File: src/rtl/cpu_pkg.sv
// Shared types and widths for the CPU front end.
`timescale 1ns/1ps
package cpu_pkg;

    localparam int INSTR_W = 32;
    localparam int PC_W    = 32;
    localparam int IFID_W  = 64;

    localparam logic [INSTR_W-1:0] NOP_INSTR = 32'h0000_0000;

    // IDLE: nothing outstanding
    // WAIT: one request outstanding, response kept
    // DROP: one request outstanding, response discarded
    typedef enum logic [1:0] {
        IDLE = 2'd0,
        WAIT = 2'd1,
        DROP = 2'd2
    } fetch_state_e;

endpackage

File: src/rtl/fetch_fifo.sv
// Prefetch FIFO between instruction memory and the IF/ID register.
// Registered head, no write-through bypass; an empty FIFO presents all zeros.
`timescale 1ns/1ps
module fetch_fifo
    import cpu_pkg::*;
#(
    parameter  int DEPTH = 2,
    localparam int CNT_W = $clog2(DEPTH + 1),
    localparam int PTR_W = $clog2(DEPTH)
) (
    input  logic              clk_i,
    input  logic              rst_i,
    input  logic              push,
    input  logic              pop,
    input  logic              clear,
    input  logic [IFID_W-1:0] wdata,
    output logic              full,
    output logic [CNT_W-1:0]  count,
    output logic [IFID_W-1:0] head
);

    logic [IFID_W-1:0] mem [DEPTH];
    logic [PTR_W-1:0]  rd_ptr;
    logic [PTR_W-1:0]  wr_ptr;
    logic              empty;
    logic              do_push;
    logic              do_pop;

    assign empty   = (count == '0);
    assign full    = (count == CNT_W'(DEPTH));
    assign do_pop  = pop && !empty;
    // A push into a full FIFO is only legal when the head leaves in the same cycle.
    assign do_push = push && (!full || do_pop);
    assign head    = empty ? {{PC_W{1'b0}}, NOP_INSTR} : mem[rd_ptr];

    // Pointer and occupancy bookkeeping; clear wins over push/pop.
    always_ff @(posedge clk_i or negedge rst_i) begin
        if (!rst_i) begin
            rd_ptr <= '0;
            wr_ptr <= '0;
            count  <= '0;
        end else if (clear) begin
            rd_ptr <= '0;
            wr_ptr <= '0;
            count  <= '0;
        end else begin
            if (do_push) wr_ptr <= wr_ptr + PTR_W'(1);
            if (do_pop)  rd_ptr <= rd_ptr + PTR_W'(1);
            case ({do_push, do_pop})
                2'b10:   count <= count + CNT_W'(1);
                2'b01:   count <= count - CNT_W'(1);
                default: count <= count;
            endcase
        end
    end

    // Storage needs no reset: the head is masked while the FIFO is empty.
    always_ff @(posedge clk_i) begin
        if (do_push && !clear) mem[wr_ptr] <= wdata;
    end

endmodule

File: src/rtl/if_fetch_unit.sv
// Instruction-fetch stage: PC, single-outstanding imem requests, prefetch
// buffering and the producer side of the IF/ID register.
`timescale 1ns/1ps
module if_fetch_unit
    import cpu_pkg::*;
#(
    parameter logic [PC_W-1:0] RESET_PC = 32'h0000_0000,
    parameter int              DEPTH    = 2
) (
    input  logic              clk_i,
    input  logic              rst_i,
    input  logic              stall_i,
    input  logic              redirect_i,
    input  logic [PC_W-1:0]   redirect_pc_i,
    output logic              imem_req_o,
    output logic [PC_W-1:0]   imem_addr_o,
    input  logic              imem_ack_i,
    input  logic [INSTR_W-1:0] imem_rdata_i,
    output logic [IFID_W-1:0] ifid_data_o,
    output logic              ifid_valid_o
);

    localparam int CNT_W = $clog2(DEPTH + 1);

    fetch_state_e     state;
    fetch_state_e     state_next;
    logic [PC_W-1:0]  pc;
    logic [PC_W-1:0]  pc_next;
    logic [PC_W-1:0]  pc_plus4;
    logic [PC_W-1:0]  fetch_pc;
    logic [CNT_W-1:0] fifo_count;
    logic             fifo_full;
    logic             ack_wait;
    logic             push;
    logic             pop;
    logic             room;
    logic             issue;
    logic             unused_pc_bits;

    assign unused_pc_bits = ^redirect_pc_i[1:0];

    assign pc_plus4     = pc + 32'd4;
    assign ack_wait     = (state == WAIT) && imem_ack_i;
    assign push         = ack_wait && !redirect_i;
    assign pop          = ifid_valid_o && !stall_i && !redirect_i;
    assign ifid_valid_o = (fifo_count != '0);

    // Space test against the occupancy after this cycle's push/pop.
    // A push only ever happens with at least one free slot, so it cannot overflow.
    always_comb begin
        if (pop)       room = 1'b1;
        else if (push) room = (fifo_count < CNT_W'(DEPTH - 1));
        else           room = !fifo_full;
    end

    // Issue decision and fetch address; gated by reset so the bus is quiet while held.
    always_comb begin
        fetch_pc    = ack_wait ? pc_plus4 : pc;
        issue       = rst_i && !redirect_i && room && ((state == IDLE) || ack_wait);
        imem_req_o  = issue;
        imem_addr_o = issue ? fetch_pc : '0;
    end

    // Next-state and PC update; redirect takes priority over everything else.
    always_comb begin
        state_next = state;
        pc_next    = pc;
        if (redirect_i) begin
            pc_next    = {redirect_pc_i[PC_W-1:2], 2'b00};
            state_next = ((state != IDLE) && !imem_ack_i) ? DROP : IDLE;
        end else begin
            case (state)
                IDLE: begin
                    if (issue) state_next = WAIT;
                end
                WAIT: begin
                    if (imem_ack_i) begin
                        pc_next    = pc_plus4;
                        state_next = issue ? WAIT : IDLE;
                    end
                end
                DROP: begin
                    if (imem_ack_i) state_next = IDLE;
                end
                default: state_next = IDLE;
            endcase
        end
    end

    // State and PC registers.
    always_ff @(posedge clk_i or negedge rst_i) begin
        if (!rst_i) begin
            state <= IDLE;
            pc    <= RESET_PC;
        end else begin
            state <= state_next;
            pc    <= pc_next;
        end
    end

    fetch_fifo #(.DEPTH(DEPTH)) u_fifo (
        .clk_i (clk_i),
        .rst_i (rst_i),
        .push  (push),
        .pop   (pop),
        .clear (redirect_i),
        .wdata ({pc_plus4, imem_rdata_i}),
        .full  (fifo_full),
        .count (fifo_count),
        .head  (ifid_data_o)
    );

endmodule
File: config.mk
export PLATFORM = ihp-sg13g2
export DESIGN_NAME = if_fetch_unit
export DESIGN_NICKNAME = d
export VERILOG_FILES = /design/src/rtl/cpu_pkg.sv /design/src/rtl/fetch_fifo.sv /design/src/rtl/if_fetch_unit.sv
export SDC_FILE = /design/constraint.sdc
export NUM_CORES = 1
export LEC_CHECK = 0
export ABC_AREA = 1
export BUFFER_PORTS_ARGS = -buffer_cell sg13g2_buf_2
export CORE_ASPECT_RATIO = 1.25
export CORE_MARGIN = 20
export CORE_UTILIZATION = 55
export DETAILED_ROUTE_END_ITERATION = 10
export HOLD_SLACK_MARGIN = 0.1
export PLACE_DENSITY = 0.86
export SLEW_MARGIN = 15
export SYNTH_ARGS = -nofsm -noshare
export SYNTH_HDL_FRONTEND = slang
export SYNTH_SLANG_ARGS = --single-unit
File: constraint.sdc
create_clock -name clk_i -period 3.1 [get_ports clk_i]
set_input_delay 0.465 -clock clk_i [delete_from_list [all_inputs] [get_ports clk_i]]
set_output_delay 0.465 -clock clk_i [all_outputs]
set_load 0.005 [all_outputs]
== Yosys cells after proc, flatten, opt, wreduce, memory -nomap -nowiden ==
Memory sizes are Yosys's and may differ from the RTL's.
Cells that the tools add are included.
Operators by class
  reductions and logical operators: 29
  add/sub/neg operators: 5
  muxes and demuxes: 23
  equality and inequality tests: 8
  magnitude comparators: 1
Operators by type and width (number)
  $mux 32: 5
  $mux 64: 1
  $add 32x3->32 const B: 1
  $mux 2: 6
  $reduce_bool 2->1: 6
  $logic_and 1x1->1: 11
  $mux 1: 9
  $ne 3x3->1 const B: 3
  $eq 2x2->1 const B: 3
  $pmux 2 s3: 1
  $logic_not 1->1: 5
  $eq 2x1->1 const B: 2
  $logic_not 2->1: 2
  $pmux 2 s2: 1
  $reduce_and 3->1: 1
  $reduce_bool 3->1: 1
  $add 1x1->1 const B: 2
  $add 2x1->2 const B: 1
  $logic_or 1x1->1: 2
  $lt 2x1->1 const B: 1
  $reduce_and 2->1: 1
  $sub 2x1->2 const B: 1
Storage, ports and cells
  input bits: 69
  memories: 1
  word-level logic and storage cells: 72
  output and inout bits: 98
  bits in registers: 38
  bits in writable memories: 128
Memory list
  u_fifo.mem: words 2, bits a word 64, read ports 1, clocked after Yosys merged registers in 0, write ports 1, RTL line fetch_fifo.sv:22  | logic [IFID_W-1:0] mem [DEPTH];

== Logic depth before layout (Yosys ltp) ==
Gate-level depths: netlist (run 1).
  depth after elaboration: 11
  mapped depth: 17
  mapped depth without buffers: 15

== Hierarchy ==
Synthesis (run 1) repeated with hierarchy kept, for this count alone.
Second synthesis, totals
  cells, all modules: 1069
  area total of the unflattened synthesis: 16241.6 um^2
By module, submodules not included
  fetch_fifo: area each 12031.3 um^2, instances 1, sequential area each 6466.5 um^2, cells an instance 733
  if_fetch_unit: area each 4210.3 um^2, instances 1, sequential area each 1567.6 um^2, cells an instance 336

== Worst setup path after synthesis (run 1) ==
OpenSTA, ideal clock, no wires.
  path kind: register -> output
  start point: reg pc[2]
  end point: out imem_addr_o[31]
  cell stages (with the launch flop): 18
  required time: 2.635 ns
  setup slack: 0.939 ns
  buffers on the path: 2
  data arrival time: 1.696 ns
  cells stage by stage: dfrbpq_1 buf_8 nand2_2 nor3_2 nand4_1 nor3_2 nand4_1 nor3_2 nand3_1 nor3_2 nand3_1 buf_4 nor2_2 nand3_1 nand2_1 nand2_2 nor2b_1 nor2b_1
Between the ends
  longest elaborated chain between the ends: 3
RTL lines
  start: declaration: RTL line if_fetch_unit.sv:27  | logic [PC_W-1:0] pc;
  start signal: assignment: RTL line if_fetch_unit.sv:97  | pc <= pc_next;
  $add 32x3->32: RTL line if_fetch_unit.sv:42  | assign pc_plus4 = pc + 32'd4;
  $mux 32: RTL line if_fetch_unit.sv:58  | fetch_pc = ack_wait ? pc_plus4 : pc;
  $mux 32: RTL line if_fetch_unit.sv:61  | imem_addr_o = issue ? fetch_pc : '0;
  end: declaration: RTL line if_fetch_unit.sv:16  | output logic [PC_W-1:0] imem_addr_o,
No other way between the ends.

== Worst setup path after layout (run 1) ==
  start point: reg pc[3]
  end point: out imem_addr_o[31]
Same word-level chain as after synthesis.

==> results by group, run 1 <==
Worst setup path
  – CP delay by family, top: simple AND/OR/NAND/NOR gates
  – Setup crit start kind: register
  – Worst path cell trace: nand2_2 -> nor3_2 -> nand4_1 -> buf_2 -> nor3_2 -> nand4_1 -> nor3_2 -> nand3_1 -> nor3_2 -> nand3_1 -> buf_4 -> buf_8 -> nor3_2 -> nand3_1 -> nand2_2 -> nor2b_1 -> nor2b_1 -> buf_2
  – CP bufs+invs: 4
  – Crit end category: output port
  – Crit-path max cell delay: 210 ps
  – Worst path required time: 2630 ps
  – Critical path's slowest cell: dfrbpq_2
  – Worst EP arrival: 2630 ps
  – Cell mode on critical path: nor3_2
  – Setup CP Type: reg -> out
  – Critical path peak fanout: 5

Yosys
  – Post-synth top area share: 0.524
  – Post-synthesis sequential area ratio: 0.524
  – Commonest cells in the netlist: nand2_1 (173), o21ai_1 (165), dfrbpq_1 (160), inv_1 (145), a21oi_1 (141)
  – Post-synthesis xor/xnor area fraction: 0.0136
  – Mapped Cells: 1036
  – Post-synthesis compound-gate area fraction: 0.195
  – Largest family of logic cells by synthesized area: compound AO/OA/AOI/OAI gates
  – Register bit total from synthesis: 160
  – Ranking of synthesized cells by area: dfrbpq_1 (52%), o21ai_1 (10%), a21oi_1 (8.5%)
  – Ys Warns: 1
  – Multiplexer area fraction after synthesis: 0.00606
  – Ys flop type: dfrbpq_1
  – Simple-gate share of the synthesized area: 0.168
  – Mapped Area: 0.0150 mm^2
  – Syn_area_per_cell: 14.5 um^2
  – Area leader, netlist: dfrbpq_1
  – Post-synthesis cell type count: 31
  – Top-count cell post-synth: nand2_1

Die
  – # Taps: 0
  – Row count: 48
  – Die footprint: 0.0421 mm^2
  – Area of the core: 0.0267 mm^2
  – Die width: 188 um
  – Initial Util: 0.560
  – Die Span Y: 224 um
  – Io pins: 167

Cells and area
  – Synthesis-to-finish area growth: 28.4%
  – Finished Cell Area: 0.0192 mm^2
  – Nets: 1493
  – Ant. Diodes: 0
  – Fraction of layout cells with a size suffix above 1: 0.168

STA
  – Pins over their fanout limit: 1
  – Clk_skew: 4.37 ps
  – Max_slew headroom: 0.839
  – Actual slew at the worst max-slew pin: 404 ps
  – Worst setup margin: 4.72 ps
  – F_max: 323 MHz
  – Final Critical Period: 3100 ps
  – Final period util: 0.998
  – Final setup fails: 0
  – TNS Setup: 0 ps
  – RSZ-0062 raised after global routing: yes
  – Final hold violation count: 0
  – Final Max Tran Viols: 0

Drt
  – Initial DRC Count: 463
  – DRC viols: 0
  – Routed len/inst: 23.1 um
  – Final ANT Viol Nets: 0
  – Vias per inst: 5.52
  – DR pass1 iterations: 5
  – Via count: 7851
  – Routed wire length: 32.9 mm

Power and ir drop
  – VDD IR max: 9.24 mV
  – PwrDens: 399 mW/mm^2
  – LEAKAGE: 597 nW
  – Total power: 0.00767 W

Place
  – RePlAce Congestion: 0.564
  – Pre-CTS setup slack: 279 ps
  – Placed Area: 0.0175 mm^2
  – Hpwl dp: 24.4 mm
  – IO Port Bufs: 160

Global routing
  – Vias in the first global route: 7590
  – Initial antenna violation count: 0
  – Pin count of the biggest net entering global routing: 17
  – Global-route wire length before repair: 50.1 mm
  – Grt ovf: 0
  – Global-route usage over all layers: 0.101

Clock tree
  – CTS tree: built
  – Clock Sinks: 160
  – Root Driver: buf_8
  – Latest clock arrival within the worst-skew pair: 360 ps
  – Number of H-tree levels: 5
  – Reg clk slew, reported paths: 30 ps
  – Clk buf depth: 3
  – TritonCTS buffer count: 49

Outcome
  – Status: complete, but fails checks
  – Violated checks: fanout limit

Min path
  – Hold crit path type: in -> reg

Flow run
  – Max_cap viols: 0
## area by class of cell
| class | instances | area (um^2) |
|---|---|---|
| Clock buffer | 49 | 1500 |
| Fill cell | 1248 | 7520 |
| Inverter | 147 | 804 |
| Tie cell | 128 | 929 |
| Multi-Input combinational cell | 653 | 5750 |
| Timing Repair Buffer | 285 | 2400 |
| Sequential cell | 160 | 7840 |
## final timing paths
check | startpoint | cells after the start | to | slack, ps
max | pc[3]$_DFFE_PN0P_ | 18 | imem_addr_o[31] | 5
min in group asynchronous | rst_i | 2 | pc[25]$_DFFE_PN0P_ | 540
max in group asynchronous | rst_i | 4 | pc[26]$_DFFE_PN0P_ | 2000
max reg2reg | state[0]$_DFFE_PN0P_ | 12 | u_fifo.mem[1][45]$_DFFE_PP_ | 650
min | redirect_pc_i[7] | 3 | pc[7]$_DFFE_PN0P_ | 270
min reg2reg | u_fifo.mem[1][7]$_DFFE_PP_ | 2 | u_fifo.mem[1][7]$_DFFE_PP_ | 290
## layer usage
metal / global-route usage / routed length [um]
Metal5: 0 / 0
Metal2: 0.263 / 17500
Metal3: 0.152 / 14000
Metal4: 0.00349 / 1430
## cell usage in the layout (no fill, tap or decap), types with 10 or more instances in the layout
cell type    n
nand2_1    172
o21ai_1    165
buf_2      163
dfrbpq_1   158
inv_1      145
a21oi_1    140
tiehi      124
buf_1      119
nor2_1      76
buf_8       34
nand3_1     28
buf_16      16
xnor2_1     12
nor3_2      10
## kinds of logic (layout without fill, tap and decap cells)
| logic type | Yosys count | in the layout |
|---|---|---|
| buffers and inverters | 221 | 481 |
| AOI/OAI and AO/OA | 317 | 317 |
| xor gates and xnor gates | 14 | 14 |
| muxes | 5 | 5 |
| other | 2 | 128 |
| and+or+nand+nor | 317 | 317 |
| DFF | 160 | 160 |
## tightest hold or removal path, delay by kind of cell
family	cells	cell delay, ps
buf+inv	1	60
compound gates	1	40
simple gates	1	40
## flip-flops by register name (all words and copies together) (netlist names)
| name | flops |
|---|---|
| state | 2 |
| u_fifo.mem | 124 |
| u_fifo.wr_ptr | 1 |
| pc | 30 |
| u_fifo.rd_ptr | 1 |
| u_fifo.count | 2 |
## through the flow
stage / util / instances / hold WS, ps
floorplan: - / 1162 / 268
global placement: 0.653 / 1345 / 276
CTS: 0.711 / 1399 / 250
finish: 0.719 / 1422 / 271
detailed placement: 0.653 / 1345 / 281
global route: 0.719 / 1422 / 243
## what timing repair did
item	4_1_cts	5_1_grt
resized for setup	0	8
pin swaps	2	14
endpoints found under the setup margin	8	11
hold buffers	0	0
setup buffers	5	23
## where the power goes
group	switching (W)	total, W	internal [W]
Clock	0.000684	0.00221	0.00153
Sequential	0.000242	0.00389	0.00365
Combinational	0.000933	0.00156	0.000629
Total	0.00186	0.00767	0.00581
(Power assumes the default switching activity.)
==> inputs of run 2 (changes only) <==
--- a/config.mk
+++ b/config.mk
@@ -13,6 +13,7 @@
 export DETAILED_ROUTE_END_ITERATION = 10
 export HOLD_SLACK_MARGIN = 0.1
 export PLACE_DENSITY = 0.86
+export REMOVE_ABC_BUFFERS = 1
 export SLEW_MARGIN = 15
 export SYNTH_ARGS = -nofsm -noshare
 export SYNTH_HDL_FRONTEND = slang
==> results by group, run 2 (synthesis gave the netlist of run 1 again) <==
Worst setup path
  – CP bufs+invs: 16
  – Setup CP Type: reg -> out
  – Flop-to-flop setup slack: 600 ps
  – Worst path required time: 2630 ps
  – Reg2reg end: pc[24]$_DFFE_PN0P_
  – Cell mode on critical path: buf_1
  – Worst path cell trace: nand2_2 -> nor3_2 -> nand4_1 -> buf_2 -> nor3_2 -> nand4_1 -> buf_1 -> buf_1 -> buf_1 -> buf_1 -> buf_1 -> buf_1 -> buf_1 -> buf_1 -> buf_1 -> buf_1 -> buf_1 -> buf_1 -> buf_1 -> buf_1 -> nand2_1 -> nand2_2 -> a21oi_1 -> buf_2
  – Worst R2R Start: pc[3]$_DFFE_PN0P_
  – Critical path's slowest cell: nand4_1
  – Crit end category: output port
  – Worst EP arrival: 2730 ps
  – Crit-path max cell delay: 230 ps
  – Worst R2R Path Depth: 16
  – CP delay by family, top: buffers and inverters
  – Setup crit start kind: register
  – Critical path peak fanout: 4

STA
  – RSZ-0062 raised after global routing: yes
  – Clk_skew: 8.19 ps
  – Worst setup margin: -93.3 ps
  – Final hold slack: 287 ps
  – F_max: 313 MHz
  – Pins over their fanout limit: 1
  – Actual slew at the worst max-slew pin: 286 ps
  – Final period util: 1.03
  – Final hold violation count: 0
  – Final setup fails: 8
  – Final Max Tran Viols: 0
  – Final Critical Period: 3190 ps
  – Max_slew headroom: 0.886

Cells and area
  – Fin cells: 1474
  – Nets: 1545
  – Synthesis-to-finish area growth: 31.2%
  – Fillers: 1125
  – Commonest non-fill, non-tap cell in the layout: buf_1
  – Finished Cell Area: 0.0196 mm^2
  – Util after Layout: 0.735
  – Largest Register: u_fifo.mem
  – Fraction of layout cells with a size suffix above 1: 0.172
  – Ant. Diodes: 0
  – Reg area: 0.00784 mm^2
  – Commonest cells after routing, fill and taps aside: buf_1 (170), nand2_1 (168), buf_2 (166), o21ai_1 (165), dfrbpq_1 (157)
  – Area of the multi-input gates: 0.00579 mm^2
  – Largest regs: u_fifo.mem (124), pc (30)
  – Max reg flops: 124

Die
  – Die Span Y: 224 um
  – Io pins: 167
  – # Taps: 0
  – Initial Util: 0.560
  – Die width: 188 um
  – Area of the core: 0.0267 mm^2
  – Row count: 48
  – Die footprint: 0.0421 mm^2

Min path
  – Hold Path End: u_fifo.mem[1][8]$_DFFE_PP_
  – Hold crit path type: reg -> reg
  – Min-Delay Startpoint: u_fifo.mem[1][8]$_DFFE_PP_
  – Hold Path Depth: 2

Clock tree
  – TritonCTS buffer count: 49
  – CTS tree: built
  – Clk buf depth: 3
  – Root Driver: buf_8
  – Clock Sinks: 160
  – Number of H-tree levels: 5
  – Number of hold buffers added after cts: 0
  – Latest clock arrival within the worst-skew pair: 370 ps
  – Reg clk slew, reported paths: 30 ps

Drt
  – Via count: 8633
  – DRC viols: 0
  – Routed len/inst: 25.0 um
  – DR pass1 iterations: 5
  – Final ANT Viol Nets: 0
  – Initial DRC Count: 737
  – Routed wire length: 36.8 mm
  – Vias per inst: 5.86

Outcome
  – Status: complete, but fails checks
  – Violated checks: fanout limit, setup timing

Place
  – Hpwl dp: 25.7 mm
  – IO Port Bufs: 160
  – Inst Count DP: 1348
  – RePlAce Congestion: 0.563
  – Placed Area: 0.0175 mm^2
  – Pre-CTS setup slack: 307 ps

Flow run
  – Max_cap viols: 0

Global routing
  – Global-route wire length before repair: 52.1 mm
  – Vias in the first global route: 7881
  – Global-route usage over all layers: 0.106
  – Grt ovf: 0
  – Initial antenna violation count: 0
  – Pin count of the biggest net entering global routing: 17

Power and ir drop
  – PwrDens: 393 mW/mm^2
  – VDD IR max: 5.95 mV
  – LEAKAGE: 594 nW
[run 2: cell count changes in the layout (fill, tap and decap cells not counted), sizes merged]
cell	previous run	this run
buf	334	386
[run 2: per-layer routing]
metal,part of all wire,track usage,vias to the layer above,wire length [um]
Metal1,-,-,4229,-
Metal2,0.51,0.276,3899,18800
Metal3,0.41,0.156,499,14900
Metal4,0.083,0.00561,6,3060
Metal5,0.00014,0,-,5
[run 2: timing repair]
action | CTS | global route
pin swaps | 0 | 25
endpoints found under the setup margin | 5 | 11
gates resized for setup | 0 | 22
setup buffers | 2 | 77
[run 2: report_power, final]
part           internal [W]  total (W)  switching [W]
combinational      0.000642    0.00161       0.000963
sequential          0.00365    0.00389       0.000239
clock               0.00153    0.00223       0.000696
total               0.00582    0.00772        0.00190
[run 2: worst register-to-register path, stage delays in order (launching register included)]
cell,delay [ps]
dfrbpq_2,210
buf_1,100
nand3_1,190
nor3_2,190
nand4_1,180
buf_2,130
nor3_2,130
nand4_1,150
buf_2,120
nor3_2,100
nand4_1,200
nor2_2,130
nand3_1,150
a21oi_2,130
buf_1,130
nand2_1,80
nand3_1,50
[run 2: how the worst max path moves through the flow]
stage	startpoint	endpoint	slack [ps]	depth (start not counted)
global placement	pc[2]$_DFFE_PN0P_	imem_addr_o[31]	430	16
global route	pc[3]$_DFFE_PN0P_	imem_addr_o[29]	-250	15
detailed placement	pc[2]$_DFFE_PN0P_	imem_addr_o[31]	310	16
finish	pc[3]$_DFFE_PN0P_	imem_addr_o[14]	-90	24
CTS	pc[2]$_DFFE_PN0P_	imem_addr_o[26]	1	16
floorplan	imem_ack_i	u_fifo.mem[0][56]$_DFFE_PP_	-2830	9
[run 2: per-stage QoR]
step / setup TNS, ps / total power [W]
finish: -424 / 0.00772
global route: -2480 / 0.00807
CTS: 0 / 0.00768
detailed placement: 0 / 0.00545
global placement: 0 / 0.00536
floorplan: -315110 / 0.00470
[run 2: cell type report]
type,count,share of cell area
tie,128,0.0473
multi-input combinational,653,0.295
inverter,147,0.0414
timing repair buffer,337,0.141
sequential,160,0.399
clock buffer,49,0.0766
==> inputs of run 3 (changes only) <==
--- a/config.mk
+++ b/config.mk
@@ -6,7 +6,7 @@
 export NUM_CORES = 1
 export LEC_CHECK = 0
 export ABC_AREA = 1
-export BUFFER_PORTS_ARGS = -buffer_cell sg13g2_buf_2
+export BUFFER_PORTS_ARGS = -buffer_cell sg13g2_buf_4
 export CORE_ASPECT_RATIO = 1.25
 export CORE_MARGIN = 20
 export CORE_UTILIZATION = 55
==> results by group, run 3 (synthesis gave the netlist of run 1 again) <==
Outcome
  – Status: complete, but fails checks
  – Violated checks: fanout limit

STA
  – Actual slew at the worst max-slew pin: 259 ps
  – RSZ-0062 raised after global routing: yes
  – Pins over their fanout limit: 1
  – Max_slew headroom: 0.897
  – Final setup fails: 0
  – Final period util: 0.991
  – Final Max Tran Viols: 0
  – Final hold slack: 283 ps
  – Worst setup margin: 27.6 ps
  – F_max: 325 MHz
  – Clk_skew: 10.0 ps
  – Final hold violation count: 0
  – Final Critical Period: 3070 ps

Cells and area
  – Largest regs: u_fifo.mem (124), pc (30)
  – Fillers: 1147
  – Finished Cell Area: 0.0202 mm^2
  – Max reg flops: 124
  – Commonest cells after routing, fill and taps aside: nand2_1 (172), o21ai_1 (165), buf_4 (161), dfrbpq_1 (157), inv_1 (144)
  – Nets: 1510
  – Ant. Diodes: 0
  – Largest Register: u_fifo.mem
  – Util after Layout: 0.756
  – Commonest non-fill, non-tap cell in the layout: nand2_1
  – Synthesis-to-finish area growth: 35.1%
  – Fraction of layout cells with a size suffix above 1: 0.170

Worst setup path
  – Critical path peak fanout: 3
  – Worst R2R Start: pc[2]$_DFFE_PN0P_
  – Launch point of the critical path: pc[2]$_DFFE_PN0P_
  – Setup CP Type: reg -> out
  – Worst path required time: 2630 ps
  – Crit end category: output port
  – Worst R2R Path Depth: 15
  – Setup crit start kind: register
  – Reg2reg end: u_fifo.mem[1][56]$_DFFE_PP_
  – Flop-to-flop setup slack: 790 ps
  – Worst EP arrival: 2610 ps

Clock tree
  – Clock Sinks: 160
  – CTS tree: built
  – Clk buf depth: 3
  – Root Driver: buf_8
  – Reg clk slew, reported paths: 30 ps
  – TritonCTS buffer count: 49
  – Number of H-tree levels: 5
  – Latest clock arrival within the worst-skew pair: 370 ps

Drt
  – Final ANT Viol Nets: 0
  – Routed wire length: 34.0 mm
  – Routed len/inst: 23.6 um
  – DRC viols: 0
  – Vias per inst: 5.61
  – DR pass1 iterations: 5
  – Initial DRC Count: 486
  – Via count: 8074

Place
  – IO Port Bufs: 160
  – RePlAce Congestion: 0.558
  – Hpwl dp: 25.4 mm
  – Pre-CTS setup slack: 279 ps
  – Placed Area: 0.0184 mm^2

Global routing
  – Grt ovf: 0
  – Initial antenna violation count: 0
  – Global-route wire length before repair: 51.8 mm
  – Pin count of the biggest net entering global routing: 17
  – Global-route usage over all layers: 0.105
  – Vias in the first global route: 7839

Die
  – Die Span Y: 224 um
  – Initial Util: 0.560
  – Area of the core: 0.0267 mm^2
  – Io pins: 167
  – Row count: 48
  – Die width: 188 um
  – Die footprint: 0.0421 mm^2
  – # Taps: 0

Min path
  – Min-Delay Startpoint: imem_rdata_i[1]
  – Hold crit path type: in -> reg
  – Hold Path Depth: 3
  – Hold Path End: u_fifo.mem[1][1]$_DFFE_PP_

Power and ir drop
  – VDD IR max: 5.91 mV
  – PwrDens: 389 mW/mm^2
  – Total power: 0.00787 W
  – LEAKAGE: 563 nW

Flow run
  – Max_cap viols: 0
## run 3: cell types whose count changed in the layout (fill, tap and decap cells not counted), sizes merged
cell,before,now
buf,386,351
## run 3: per-layer routing
layer / wire [um] / global-route usage / up-vias
Metal5: 46 / 0 / -
Metal4: 1540 / 0.00508 / 4
Metal1: - / - / 4156
Metal3: 14300 / 0.158 / 263
Metal2: 18200 / 0.272 / 3651
## run 3: through the flow
| step | TNS [ps] | cells |
|---|---|---|
| 6_report | 0 | 1439 |
| 3_5_place_dp | 0 | 1350 |
| 3_3_place_gp | 0 | 1350 |
| 5_1_grt | -904 | 1439 |
| 2_1_floorplan | -315110 | 1088 |
| 4_1_cts | 0 | 1401 |
## run 3: where the power goes
part	switching, W	internal, W
Clock	0.000683	0.00153
Sequential	0.000240	0.00365
Combinational	0.000944	0.000825
Total	0.00187	0.00600
## run 3: cell type report
type / instances / area (um^2) / area share
sequential: 160 / 7840 / 0.388
multi-input combinational: 653 / 5750 / 0.284
timing repair buffer: 302 / 3390 / 0.168
clock buffer: 49 / 1500 / 0.0744
tie: 128 / 929 / 0.0459
inverter: 147 / 806 / 0.0398
## run 3: worst max path at each step
stage	endpoint	slack, ps	cells after the start
2_1_floorplan	u_fifo.mem[0][56]$_DFFE_PP_	-2830	9
3_3_place_gp	imem_addr_o[30]	380	15
3_5_place_dp	imem_addr_o[30]	280	15
4_1_cts	imem_addr_o[30]	10	16
5_1_grt	imem_addr_o[24]	-160	15
6_report	imem_addr_o[24]	30	15
## run 3: worst max-delay path: stages, from the launching register on
cell	delay [ps]
dfrbpq_2	190
buf_1	90
nand3_1	130
nor3_2	160
nand4_1	220
nor3_2	140
nand4_1	150
buf_2	130
nor3_2	140
nand4_1	220
nor2_2	130
nand3_1	140
a21oi_2	120
nor2_2	50
nor3_2	90
buf_4	120
## run 3: what timing repair did
| item | 4_1_cts | 5_1_grt |
|---|---|---|
| gates resized for setup | 0 | 10 |
| setup buffers | 2 | 38 |
| setup endpoints to repair | 6 | 10 |
| pin swaps | 1 | 24 |
| hold buffers | 0 | 0 |
